This run uses the ASAP7 PDK with modified .lib files. The gates' delay, capacitance and power values were changed, so the results differ from those of the original ASAP7. The other PDK files (.lef, .gds, wire RC) are unchanged.

**src/rtl/oisc8_ram_arbiter.sv**
```systemverilog
// oisc8_ram_arbiter: shares the single OISC8 RAM port between the CPU memory
// block and a DMA-style requester. The CPU normally wins. A starvation counter
// forces a bounded DMA burst during which the CPU is stalled. Read ownership is
// tracked so that the 1-cycle-latency read data is flagged to the right side.
module oisc8_ram_arbiter #(
  parameter int AWIDTH    = 24,
  parameter int DWIDTH    = 16,
  parameter int MAX_WAIT  = 4,
  parameter int BURST_LEN = 8
) (
  input  logic              clk,
  input  logic              rst,
  input  logic              cpu_rd_en,
  input  logic              cpu_wr_en,
  input  logic [AWIDTH-1:0] cpu_addr,
  input  logic [DWIDTH-1:0] cpu_wr_data,
  output logic [DWIDTH-1:0] cpu_rd_data,
  output logic              cpu_rd_valid,
  output logic              cpu_stall,
  input  logic              dma_req,
  input  logic              dma_we,
  input  logic [AWIDTH-1:0] dma_addr,
  input  logic [DWIDTH-1:0] dma_wr_data,
  output logic              dma_gnt,
  output logic [DWIDTH-1:0] dma_rd_data,
  output logic              dma_rd_valid,
  output logic              ram_rd_en,
  output logic              ram_wr_en,
  output logic [AWIDTH-1:0] ram_addr,
  output logic [DWIDTH-1:0] ram_wr_data,
  input  logic [DWIDTH-1:0] ram_rd_data
);

  // state | meaning
  // S_CPU | CPU has fixed priority; DMA served only when CPU is idle
  // S_DMA | forced DMA burst; CPU stalled while DMA keeps requesting
  typedef enum logic {S_CPU, S_DMA} state_t;

  localparam logic [7:0] MAX_WAIT_C  = 8'(MAX_WAIT);
  localparam logic [7:0] BURST_LEN_C = 8'(BURST_LEN);

  state_t     state_q, state_d;
  logic [7:0] wait_cnt_q, wait_cnt_d;
  logic [7:0] burst_cnt_q, burst_cnt_d;
  logic       rd_owner_cpu_q, rd_owner_cpu_d;
  logic       rd_owner_dma_q, rd_owner_dma_d;

  logic cpu_act;
  logic cpu_serve;
  logic dma_serve;

  assign cpu_act = cpu_rd_en | cpu_wr_en;

  // State, counters and read-ownership registers
  always_ff @(posedge clk or posedge rst) begin
    if (rst) begin
      state_q        <= S_CPU;
      wait_cnt_q     <= 8'd0;
      burst_cnt_q    <= 8'd0;
      rd_owner_cpu_q <= 1'b0;
      rd_owner_dma_q <= 1'b0;
    end else begin
      state_q        <= state_d;
      wait_cnt_q     <= wait_cnt_d;
      burst_cnt_q    <= burst_cnt_d;
      rd_owner_cpu_q <= rd_owner_cpu_d;
      rd_owner_dma_q <= rd_owner_dma_d;
    end
  end

  // Arbitration: who is served this cycle and how the counters move
  always_comb begin
    state_d     = state_q;
    wait_cnt_d  = wait_cnt_q;
    burst_cnt_d = burst_cnt_q;
    cpu_serve   = 1'b0;
    dma_serve   = 1'b0;
    case (state_q)
      S_CPU: begin
        if (cpu_act) begin
          cpu_serve = 1'b1;
        end else if (dma_req) begin
          dma_serve = 1'b1;
        end
        if (dma_req && cpu_act) begin
          if (wait_cnt_q + 8'd1 == MAX_WAIT_C) begin
            state_d     = S_DMA;
            wait_cnt_d  = 8'd0;
            burst_cnt_d = 8'd0;
          end else begin
            wait_cnt_d = wait_cnt_q + 8'd1;
          end
        end else if (dma_serve) begin
          wait_cnt_d = 8'd0;
        end
      end
      S_DMA: begin
        wait_cnt_d = 8'd0;
        if (dma_req) begin
          dma_serve = 1'b1;
          if (burst_cnt_q + 8'd1 == BURST_LEN_C) begin
            state_d     = S_CPU;
            burst_cnt_d = 8'd0;
          end else begin
            burst_cnt_d = burst_cnt_q + 8'd1;
          end
        end else begin
          // DMA let go early: hand the port back to the CPU this same cycle
          cpu_serve   = cpu_act;
          state_d     = S_CPU;
          burst_cnt_d = 8'd0;
        end
      end
      default: state_d = S_CPU;
    endcase
    rd_owner_cpu_d = cpu_serve & cpu_rd_en;
    rd_owner_dma_d = dma_serve & ~dma_we;
  end

  // RAM-side mux and requester-side outputs, all forced low during reset
  always_comb begin
    ram_rd_en    = 1'b0;
    ram_wr_en    = 1'b0;
    ram_addr     = '0;
    ram_wr_data  = '0;
    cpu_stall    = 1'b0;
    dma_gnt      = 1'b0;
    cpu_rd_valid = 1'b0;
    dma_rd_valid = 1'b0;
    cpu_rd_data  = '0;
    dma_rd_data  = '0;
    if (!rst) begin
      if (cpu_serve) begin
        ram_rd_en   = cpu_rd_en;
        ram_wr_en   = cpu_wr_en;
        ram_addr    = cpu_addr;
        ram_wr_data = cpu_wr_data;
      end else if (dma_serve) begin
        ram_rd_en   = ~dma_we;
        ram_wr_en   = dma_we;
        ram_addr    = dma_addr;
        ram_wr_data = dma_wr_data;
      end
      cpu_stall    = cpu_act & ~cpu_serve;
      dma_gnt      = dma_serve;
      cpu_rd_valid = rd_owner_cpu_q;
      dma_rd_valid = rd_owner_dma_q;
      cpu_rd_data  = ram_rd_data;
      dma_rd_data  = ram_rd_data;
    end
  end

endmodule

```
**config.mk**
```make
export PLATFORM = asap7
export DESIGN_NAME = oisc8_ram_arbiter
export DESIGN_NICKNAME = d
export VERILOG_FILES = /design/src/rtl/oisc8_ram_arbiter.sv
export SDC_FILE = /design/constraint.sdc
export NUM_CORES = 1
export LEC_CHECK = 0
export ABC_AREA = 1
export BUFFER_PORTS_ARGS = -buffer_cell BUFx2_ASAP7_75t_R
export CORE_MARGIN = 2
export CORE_UTILIZATION = 40
export CORNER = TC
export DETAILED_ROUTE_END_ITERATION = 12
export PLACE_DENSITY = 0.83
export SETUP_SLACK_MARGIN = 40.0
export SYNTH_ARGS = -nofsm -noshare
export SYNTH_HDL_FRONTEND = slang
export SYNTH_SLANG_ARGS = --single-unit
export TC_NLDM_LIB_FILES = /design/modified/asap7sc7p5t_AO_RVT_TT_nldm_211120.lib /design/modified/asap7sc7p5t_INVBUF_RVT_TT_nldm_220122.lib /design/modified/asap7sc7p5t_OA_RVT_TT_nldm_211120.lib /design/modified/asap7sc7p5t_SIMPLE_RVT_TT_nldm_211120.lib /design/modified/asap7sc7p5t_SEQ_RVT_TT_nldm_220123.lib
```
**constraint.sdc**
```tcl
# times in ps, capacitances in fF
create_clock -name clk -period 460 [get_ports clk]
set_input_delay 0 -clock clk [delete_from_list [all_inputs] [get_ports clk]]
set_output_delay 0 -clock clk [all_outputs]
set_load 10 [all_outputs]
```
**asap7_excerpts/config.mk**
```make
# From asap7/config.mk (excerpt)
# A value set with ?= is a default, which the design's own settings replace.
export DONT_USE_CELLS          = *x1p*_ASAP7* *xp*_ASAP7*
export DONT_USE_CELLS          += SDF* ICG*
export IO_PLACER_H             ?= M4
export IO_PLACER_V             ?= M5
export PLACE_DENSITY ?= 0.60
export MIN_ROUTING_LAYER       ?= M2
export MIN_CLK_ROUTING_LAYER   ?= M4
export MAX_ROUTING_LAYER       ?= M7
```
**asap7_excerpts/tech.lef**
```lef
# From asap7/lef/asap7_tech_1x_201209.lef (excerpt)
LAYER M2
  TYPE ROUTING ;
  DIRECTION HORIZONTAL ;
  WIDTH 0.018 ;
  PITCH 0.045 0.036 ;
END M2
LAYER M3
  TYPE ROUTING ;
  DIRECTION VERTICAL ;
  PITCH 0.036 ;
  WIDTH 0.018 ;
END M3
LAYER M4
  TYPE ROUTING ;
  DIRECTION HORIZONTAL ;
  PITCH 0.048 ;
  WIDTH 0.024 ;
END M4
LAYER M5
  TYPE ROUTING ;
  DIRECTION VERTICAL ;
  PITCH 0.048 ;
  WIDTH 0.024 ;
END M5
LAYER M6
  TYPE ROUTING ;
  DIRECTION HORIZONTAL ;
  PITCH 0.064 ;
  WIDTH 0.032 ;
END M6
LAYER M7
  TYPE ROUTING ;
  DIRECTION VERTICAL ;
  PITCH 0.064 ;
  WIDTH 0.032 ;
  TYPE ROUTING ;
  DIRECTION VERTICAL ;
END M7
# From asap7/lef/asap7sc7p5t_28_R_1x_220121a.lef (excerpt)
SITE asap7sc7p5t
  CLASS CORE ;
  SIZE 0.054 BY 0.270 ;
END asap7sc7p5t
```
**asap7_excerpts/setRC.tcl**
```tcl
# From asap7/setRC.tcl (excerpt)
# kohm/um and fF/um, for estimates until the routed wires are extracted.
set_layer_rc -layer M2 -resistance 4.62311E-02 -capacitance 1.84542E-01
set_layer_rc -layer M3 -resistance 3.63251E-02 -capacitance 1.53955E-01
set_layer_rc -layer M4 -resistance 2.03083E-02 -capacitance 1.89434E-01
set_layer_rc -layer M5 -resistance 1.93005E-02 -capacitance 1.71593E-01
set_layer_rc -layer M6 -resistance 1.18619E-02 -capacitance 1.76146E-01
set_layer_rc -layer M7 -resistance 1.25311E-02 -capacitance 1.47030E-01
set_wire_rc -signal -resistance 3.23151E-02 -capacitance 1.73323E-01
set_wire_rc -clock -resistance 5.13971E-02 -capacitance 1.44549E-01
```
**asap7_excerpts/modified/cells.lib**
```liberty
/* modified .lib: these are not the original PDK's values */
/* An excerpt, not the whole library; the values are the modified ones that the flow read. Cells:
   for some kinds of gate, the type with the most instances after synthesis. Some cells of the worst
   setup path after synthesis are included. Delay tables are given for some arcs of that path, cut
   to the rows and columns near its slews and loads. Of an arc's conditions, only those that set its
   delay on the path are kept. The other tables are samples, cut to their first index points. Units
   and nominal conditions, the same in each file, are given once. Everything else is left out. */
/* /design/modified/asap7sc7p5t_AO_RVT_TT_nldm_211120.lib (modified) */
library (asap7sc7p5t_AO_RVT_TT_nldm_211120) {
  delay_model : table_lookup;
  capacitive_load_unit (1,ff);
  leakage_power_unit : "1pW";
  time_unit : "1ps";
  voltage_unit : "1V";
  nom_voltage : 0.7;
  lu_table_template (delay_template_7x7_x1) {
    variable_1 : input_net_transition;
    variable_2 : total_output_net_capacitance;
  }
  power_lut_template (power_template_7x7_x1) {
    variable_1 : input_transition_time;
    variable_2 : total_output_net_capacitance;
  }
  cell (AO32x1_ASAP7_75t_R) {
    area : 0.11664;
    leakage_power () {
      value : 73.7478;
    }
    pin (Y) {
      direction : output;
      function : "(A1 * A2 * A3) + (B1 * B2)";
      timing () {
        related_pin : "B2";
        timing_sense : positive_unate;
        timing_type : combinational;
        when : "(A1 * A2 * !A3 * B1)";
        cell_rise (delay_template_7x7_x1) {
          index_1 ("10, 20, 40");
          index_2 ("2.88, 5.76, 11.52");
          values ( \
            "40.2929, 54.2745, 81.077", \
            "42.9319, 56.9249, 83.7378", \
            "47.7079, 61.7584, 88.6138" \
          );
        }
      }
      internal_power () {
        related_pin : "B2";
        when : "(!A1 * !A2 * !A3 * B1)";
        rise_power (power_template_7x7_x1) {
          index_1 ("5, 10");
          index_2 ("0.72, 1.44, 2.88");
          values ( \
            "0.157181, 0.162882, 0.168756", \
            "0.15332, 0.158955, 0.164977" \
          );
        }
      }
    }
    pin (A1) {
      direction : input;
      capacitance : 0.582783;
    }
    pin (A2) {
      direction : input;
      capacitance : 0.483572;
    }
    pin (A3) {
      direction : input;
      capacitance : 0.539779;
    }
    pin (B1) {
      direction : input;
      capacitance : 0.513939;
    }
    pin (B2) {
      direction : input;
      capacitance : 0.465314;
    }
  }
}
/* /design/modified/asap7sc7p5t_INVBUF_RVT_TT_nldm_220122.lib (modified) */
library (asap7sc7p5t_INVBUF_RVT_TT_nldm_211120) {
  lu_table_template (delay_template_7x7_x1) {
    variable_1 : input_net_transition;
    variable_2 : total_output_net_capacitance;
  }
  cell (BUFx2_ASAP7_75t_R) {
    area : 0.0729;
    leakage_power () {
      value : 105.048;
    }
    pin (Y) {
      direction : output;
      function : "A";
    }
    pin (A) {
      direction : input;
      capacitance : 0.635792;
    }
  }
  cell (BUFx3_ASAP7_75t_R) {
    area : 0.08748;
    pin (Y) {
      direction : output;
      function : "A";
      timing () {
        related_pin : "A";
        timing_sense : positive_unate;
        timing_type : combinational;
        cell_rise (delay_template_7x7_x1) {
          index_1 ("20, 40");
          index_2 ("2.88, 5.76");
          values ( \
            "43.9473, 52.0347", \
            "54.1732, 62.3959" \
          );
        }
      }
    }
    pin (A) {
      direction : input;
      capacitance : 0.749212;
    }
  }
  cell (INVx1_ASAP7_75t_R) {
    area : 0.04374;
    leakage_power () {
      value : 30.6953;
    }
    pin (Y) {
      direction : output;
      function : "!A";
    }
    pin (A) {
      direction : input;
      capacitance : 0.905095;
    }
  }
  cell (INVx3_ASAP7_75t_R) {
    area : 0.0729;
    pin (Y) {
      direction : output;
      function : "!A";
      timing () {
        related_pin : "A";
        timing_sense : negative_unate;
        timing_type : combinational;
        cell_fall (delay_template_7x7_x1) {
          index_1 ("40, 80");
          index_2 ("1.44, 2.88");
          values ( \
            "18.9688, 25.2685", \
            "24.4948, 33.2772" \
          );
        }
      }
    }
    pin (A) {
      direction : input;
      capacitance : 2.57962;
    }
  }
}
/* /design/modified/asap7sc7p5t_OA_RVT_TT_nldm_211120.lib (modified) */
library (asap7sc7p5t_OA_RVT_TT_nldm_211120) {
  lu_table_template (delay_template_7x7_x1) {
    variable_1 : input_net_transition;
    variable_2 : total_output_net_capacitance;
  }
  cell (OA21x2_ASAP7_75t_R) {
    area : 0.10206;
    leakage_power () {
      value : 124.475;
    }
    pin (Y) {
      direction : output;
      function : "(A1 * B) + (A2 * B)";
      timing () {
        related_pin : "A1";
        timing_sense : positive_unate;
        timing_type : combinational;
        cell_rise (delay_template_7x7_x1) {
          index_1 ("5, 10");
          index_2 ("1.44, 2.88");
          values ( \
            "31.1317, 36.5748", \
            "33.3764, 38.8158" \
          );
        }
      }
    }
    pin (A1) {
      direction : input;
      capacitance : 0.554684;
    }
    pin (A2) {
      direction : input;
      capacitance : 0.584891;
    }
    pin (B) {
      direction : input;
      capacitance : 0.572654;
    }
  }
}
/* /design/modified/asap7sc7p5t_SIMPLE_RVT_TT_nldm_211120.lib (modified) */
library (asap7sc7p5t_SIMPLE_RVT_TT_nldm_211120) {
  lu_table_template (delay_template_7x7_x1) {
    variable_1 : input_net_transition;
    variable_2 : total_output_net_capacitance;
  }
  power_lut_template (power_template_7x7_x1) {
    variable_1 : input_transition_time;
    variable_2 : total_output_net_capacitance;
  }
  cell (AND2x2_ASAP7_75t_R) {
    area : 0.08748;
    leakage_power () {
      value : 152.782;
    }
    pin (Y) {
      direction : output;
      function : "(A * B)";
      timing () {
        related_pin : "B";
        timing_sense : positive_unate;
        timing_type : combinational;
        cell_fall (delay_template_7x7_x1) {
          index_1 ("10, 20, 40");
          index_2 ("2.88, 5.76, 11.52");
          values ( \
            "25.9524, 31.7239, 42.3074", \
            "29.9357, 35.7231, 46.2558", \
            "37.0941, 42.8637, 53.4802" \
          );
        }
      }
      internal_power () {
        related_pin : "B";
        rise_power (power_template_7x7_x1) {
          index_1 ("5, 10, 20");
          index_2 ("1.44, 2.88");
          values ( \
            "0.187354, 0.195836", \
            "0.183735, 0.192124", \
            "0.177217, 0.182085" \
          );
        }
      }
    }
    pin (A) {
      direction : input;
      capacitance : 0.575158;
    }
    pin (B) {
      direction : input;
      capacitance : 0.626323;
    }
  }
  cell (NAND2x1_ASAP7_75t_R) {
    area : 0.08748;
    leakage_power () {
      value : 118.606;
    }
    pin (Y) {
      direction : output;
      function : "(!A) + (!B)";
      timing () {
        related_pin : "A";
        timing_sense : negative_unate;
        timing_type : combinational;
        cell_rise (delay_template_7x7_x1) {
          index_1 ("5, 10, 20");
          index_2 ("0.72, 1.44, 2.88");
          values ( \
            "16.292, 20.9458, 30.0228", \
            "18.9852, 23.7918, 32.8384", \
            "24.7286, 29.4446, 38.6033" \
          );
        }
      }
    }
    pin (A) {
      direction : input;
      capacitance : 1.02979;
    }
    pin (B) {
      direction : input;
      capacitance : 1.02994;
    }
  }
  cell (NOR2x1_ASAP7_75t_R) {
    area : 0.08748;
    leakage_power () {
      value : 83.7041;
    }
    pin (Y) {
      direction : output;
      function : "(!A * !B)";
      timing () {
        related_pin : "A";
        timing_sense : negative_unate;
        timing_type : combinational;
        cell_rise (delay_template_7x7_x1) {
          index_1 ("5, 10, 20");
          index_2 ("0.72, 1.44, 2.88");
          values ( \
            "19.7518, 25.7227, 37.4856", \
            "22.9518, 28.9698, 40.7938", \
            "28.0324, 34.7289, 46.6163" \
          );
        }
      }
    }
    pin (A) {
      direction : input;
      capacitance : 1.31178;
    }
    pin (B) {
      direction : input;
      capacitance : 1.33251;
    }
  }
  cell (OR2x2_ASAP7_75t_R) {
    area : 0.08748;
    leakage_power () {
      value : 129.16;
    }
    pin (Y) {
      direction : output;
      function : "(A) + (B)";
      timing () {
        related_pin : "A";
        timing_sense : positive_unate;
        timing_type : combinational;
        cell_rise (delay_template_7x7_x1) {
          index_1 ("5, 10");
          index_2 ("1.44, 2.88");
          values ( \
            "27.6613, 32.7052", \
            "30.2989, 35.3665" \
          );
        }
      }
    }
    pin (A) {
      direction : input;
      capacitance : 0.582725;
    }
    pin (B) {
      direction : input;
      capacitance : 0.598879;
    }
  }
  cell (TIEHIx1_ASAP7_75t_R) {
    area : 0.04374;
    leakage_power () {
      value : 0.5261;
    }
    pin (H) {
      direction : output;
      function : "1";
    }
  }
  cell (XOR2x2_ASAP7_75t_R) {
    area : 0.16038;
    leakage_power () {
      value : 236.902;
    }
    pin (Y) {
      direction : output;
      function : "(A * !B) + (!A * B)";
      timing () {
        related_pin : "A";
        timing_sense : positive_unate;
        timing_type : combinational;
        when : "!B";
        cell_rise (delay_template_7x7_x1) {
          index_1 ("5, 10, 20");
          index_2 ("1.44, 2.88, 5.76");
          values ( \
            "25.981, 30.3872, 37.9388", \
            "27.3415, 31.7448, 39.2963", \
            "29.8643, 34.247, 41.7722" \
          );
        }
      }
    }
    pin (A) {
      direction : input;
      capacitance : 1.08659;
    }
    pin (B) {
      direction : input;
      capacitance : 1.147;
    }
  }
}
/* /design/modified/asap7sc7p5t_SEQ_RVT_TT_nldm_220123.lib (modified) */
library (asap7sc7p5t_SEQ_RVT_TT_nldm_220123) {
  lu_table_template (delay_template_7x7) {
    variable_1 : input_net_transition;
    variable_2 : total_output_net_capacitance;
  }
  power_lut_template (passive_power_template_7x1) {
    variable_1 : input_transition_time;
  }
  cell (DFFASRHQNx1_ASAP7_75t_R) {
    area : 0.37908;
    leakage_power () {
      value : 170.247;
    }
    pin (QN) {
      direction : output;
      function : "IQN";
      timing () {
        related_pin : "CLK";
        timing_sense : non_unate;
        timing_type : rising_edge;
        cell_rise (delay_template_7x7) {
          index_1 ("5, 10, 20");
          index_2 ("1.44, 2.88, 5.76");
          values ( \
            "62.1199, 71.5018, 87.0196", \
            "64.0152, 73.4034, 88.9222", \
            "67.7251, 77.1033, 92.6167" \
          );
        }
      }
    }
    pin (CLK) {
      direction : input;
      capacitance : 0.50456;
      internal_power () {
        when : "(!D * !RESETN * !SETN * !QN)";
        rise_power (passive_power_template_7x1) {
          index_1 ("5, 10");
          values ( \
            "0.320417, 0.31693" \
          );
        }
      }
    }
    pin (D) {
      direction : input;
      capacitance : 0.61223;
    }
    pin (RESETN) {
      direction : input;
      capacitance : 0.806371;
    }
    pin (SETN) {
      direction : input;
      capacitance : 1.1766;
    }
    ff (IQN,IQNN) {
      clear : "!SETN";
      clocked_on : "CLK";
      next_state : "!D";
      preset : "!RESETN";
    }
  }
}
```
(results with the modified .lib)
# Use of the excerpt's cells after synthesis
# synth_cell_usage
cell	count	area_um2
AO32x1	44	5.132
AND2x2	30	2.624
BUFx2	26	1.895
INVx1	24	1.050
DFFASRHQNx1	19	7.203
NAND2x1	8	0.700
XOR2x2	7	1.123
OA21x2	4	0.408
BUFx3	4	0.350
NOR2x1	2	0.175
OR2x2	1	0.087
INVx3	1	0.073
TIEHIx1	1	0.044
other types (12)	48	4.928
total	219	25.792

# Slew, load and delay along the worst setup path after synthesis
# OpenSTA, ideal clock, no wires.
# synth_launch
path_kind	flip-flop to output port
launch_clock_arrival_ps	0.0
# synth_arcs
cell	arc	edge_in_out	input_slew_ps	fanout	load_fF	cell_delay_ps
DFFASRHQNx1	CLK->QN	rise->rise	0.0	6	5.71	84.9
INVx3	A->Y	rise->fall	69.1	3	2.64	29.8
AND2x2	B->Y	fall->fall	34.4	7	5.80	40.9
INVx2	A->Y	fall->rise	26.5	5	4.26	34.2
AND3x1	B->Y	rise->rise	42.3	4	3.00	45.2
BUFx3	A->Y	rise->rise	35.9	10	4.65	57.1
AO32x1	B2->Y	rise->rise	35.7	1	10.00	80.5
# synth_capture
arrival_time_ps	372.6
required_time_ps	460.0
setup_slack_ps	87.4

(results with the modified .lib)
==> results_dict.tcl <==
set metrics [dict create \
    run_status "completed" \
    gp_congestion 0.5416 \
    max_freq_mhz 2278 \
    hp-class "primary input to async pin" \
    place_ws_ps 5.004 \
    gr-total-overflow 0 \
    worst_slack_ps 21.05 \
    drive_above_1_share_pct 62.99 \
    place.port_buffers 179 \
    numCtsBuffers 3 \
    grt_util_all_layers_pct 9.552 \
    crit_start "state_q" \
    postPlaceCellArea_um2 39.42 \
    path_cells "INVx3 -> AND2x4 -> AO21x2 -> AND2x6 -> AO32x1 -> BUFx6f" \
    wl_per_cell_um 2.624 \
    finalSetupTns_ps 0 \
    critPathSlowestCell "DFFASRHQNx1" \
    period_needed_ps 438.9 \
    syn_inst 219 \
    finalPower_uw 262.3 \
    cts_max_level 1 \
    critPathMaxStageDelay_ps 93 \
    cp_num_buf_inv 2 \
    initial_core_util_pct 41.50 \
    maxSlewHeadroom_pct 32.72 \
    synth-seq-cells 19 \
    dieArea_um2 144.7 \
    required_ps 460 \
    design_area_um2 44.63 \
    arrival_ps 439 \
    die_h_um 12.03 \
    multi_input_comb_area_um2 15.97 \
    vias_per_cell 6.852 \
    fin_crit_sh_pct 95.42 \
    ys_seq_area_share_pct 27.93 \
    first_pass_iters 4 \
    grt_pass1_wl_um 1755 \
    crit_path_max_fanout 20 \
    vias 3193 \
    avgSynthCellArea_um2 0.1178 \
    ys_types 25 \
    antenna_cells 0 \
    netlist_top_cells_area "DFFASRHQNx1 (28%), AO32x1 (20%), AND2x2 (10%)" \
    grt_pass1_vias 2944 \
    clock-root-buffer "BUFx2" \
    skew_ps 8.994 \
    power.leakage_uw 0.03409 \
    fillers 286 \
    critPathTopFamily "flip-flops" \
    antenna_left 0 \
    final_nets 511 \
    p_per_area_nw_per_um2 5878 \
    fin_cells 466 \
    wirelength_um 1223 \
    die_x_um 12.03 \
    async_flop_share_pct 100.0 \
    synth-main-ff-cell "DFFASRHQNx1" \
    path_clk_slew_ps 68 \
    slew_violations 0 \
    drv_cap 0 \
    hold_violations 0 \
    tritoncts "built" \
    clk_latency_ps 98 \
    drtIter0Drc 190 \
    reg2reg_from "wait_cnt_q[0]" \
    io_pins 180 \
    clockBufferDepth 2 \
    synthToLayoutAreaGrowth_pct 73.04 \
    ir_worst_vdd_v 0.001293 \
    grt_max_degree 48 \
    ys_warn_count 1 \
    synth_top_area_cell "DFFASRHQNx1" \
    dp_hpwl_um 914.4 \
    core_area_um2 62.15 \
    regArea_um2 7.203 \
    synth.top_cell.area_share_pct 27.93 \
    clkSinkCount 19 \
    synth_area_um2 25.79 \
    drc 0 \
    dp.cells 447 \
    endpoint_kind "output port" \
    worstSetupPathType "register to output port" \
    worstMarginPinSlew_ps 215.3 \
    rows 29 \
    reg2reg_slack_ps 65 \
    setup_violations 0 \
    rsz0062_at_grt "yes" \
    critPathLaunchType "register" \
]
synth_stat cells, types with 2 or more instances:
master,count
AND2x2,30
AND2x4,4
AND3x1,12
AO21x1,14
AO32x1,44
AOI21x1,6
BUFx2,26
BUFx3,4
DFFASRHQNx1,19
INVx1,24
INVx2,4
NAND2x1,8
NOR2x1,2
OA21x2,4
OAI22x1,2
XOR2x2,7
state kept, by name, indices dropped and copies added, names as in the netlist:
| signal | cells |
|---|---|
| state_q | 1 |
| rd_owner_cpu_q | 1 |
| burst_cnt_q | 8 |
| wait_cnt_q | 8 |
| rd_owner_dma_q | 1 |
metrics by stage:
step	hold slack [ps]	util (%)
global placement	50.51	63.43
detailed placement	50.97	63.43
CTS	2.460	71.36
floorplan	4.996	-
global route	3.890	71.80
finish	5.316	71.80
layout by cell type, fill, tap and decap left out:
master | netlist | routed
BUFx2 | 26 | 148
AO32x1 | 44 | 44
BUFx6f | 0 | 43
AND2x2 | 30 | 29
INVx1 | 24 | 23
DFFASRHQNx1 | 19 | 19
TIEHIx1 | 1 | 19
AO21x1 | 14 | 13
AND3x1 | 12 | 11
NAND2x1 | 8 | 8
XOR2x2 | 7 | 7
AND2x4 | 4 | 6
AOI21x1 | 6 | 6
BUFx3 | 4 | 5
OA21x2 | 4 | 4
INVx2 | 4 | 3
AND3x4 | 0 | 3
AND3x2 | 1 | 2
INVx3 | 1 | 2
OAI22x1 | 2 | 2
NOR2x1 | 2 | 2
XOR2x1 | 1 | 1
AND5x1 | 1 | 1
INVx6 | 0 | 1
AOI211x1 | 1 | 1
OR2x2 | 1 | 1
OAI21x1 | 1 | 1
XNOR2x2 | 1 | 1
AO21x2 | 0 | 1
AND2x6 | 0 | 1
layout make-up:
class / count / share of cell area [%]
flip-flops and latches: 19 / 16.14
well taps: 58 / 3.790
inverters: 29 / 3.234
multi-input cells: 145 / 35.77
clock buffers: 4 / 0.6534
tie cells: 19 / 1.862
repair buffers: 192 / 38.55
routing by layer:
metal | track usage [%] | wire [um] | up-vias | part of all wire (%)
M7 | 0 | 0 | - | 0
M6 | 0 | 0 | 0 | 0
M5 | 6.207 | 147 | 0 | 12
M4 | 5.505 | 199 | 121 | 16
M3 | 18.29 | 532 | 386 | 43
M2 | 17.11 | 343 | 1546 | 28
M1 | - | - | 1140 | -
cells by family after synthesis:
kind of cell	synth area share, %
simple gates	21.09
buf+inv	13.96
compound gates	31.20
xor+xnor	5.653
other cells	0.1696
flops	27.93
worst min-delay path: stages:
cell	delay, ps
BUFx2	41
INVx3	36
BUFx6f	75
report_power, final:
group | internal (uW) | switching [uW]
Sequential | 45.8 | 5.77
Clock | 10.1 | 16.0
Combinational | 79.3 | 105
Total | 135 | 127
path summary, 6_finish.rpt:
path                                  endpoint  cells after the start
worst max register to register  burst_cnt_q[3]                      9
max in group asynchronous       burst_cnt_q[1]                      3
worst max-delay path            ram_wr_data[9]                      6
min in group clk                rd_owner_cpu_q                      4
worst min register to register   wait_cnt_q[7]                      1
worst min-delay path            rd_owner_cpu_q                      3
what timing repair did:
item / in CTS / in global routing
setup buffers: 2 / 1
pin swaps: 1 / 2
gates resized for setup: 137 / 1
hold endpoints to repair: 5 / 0
endpoints found under the setup margin: 42 / 42
gates cloned: 4 / 1
hold buffers: 7 / 0
Power figures use the tool's default switching activity.
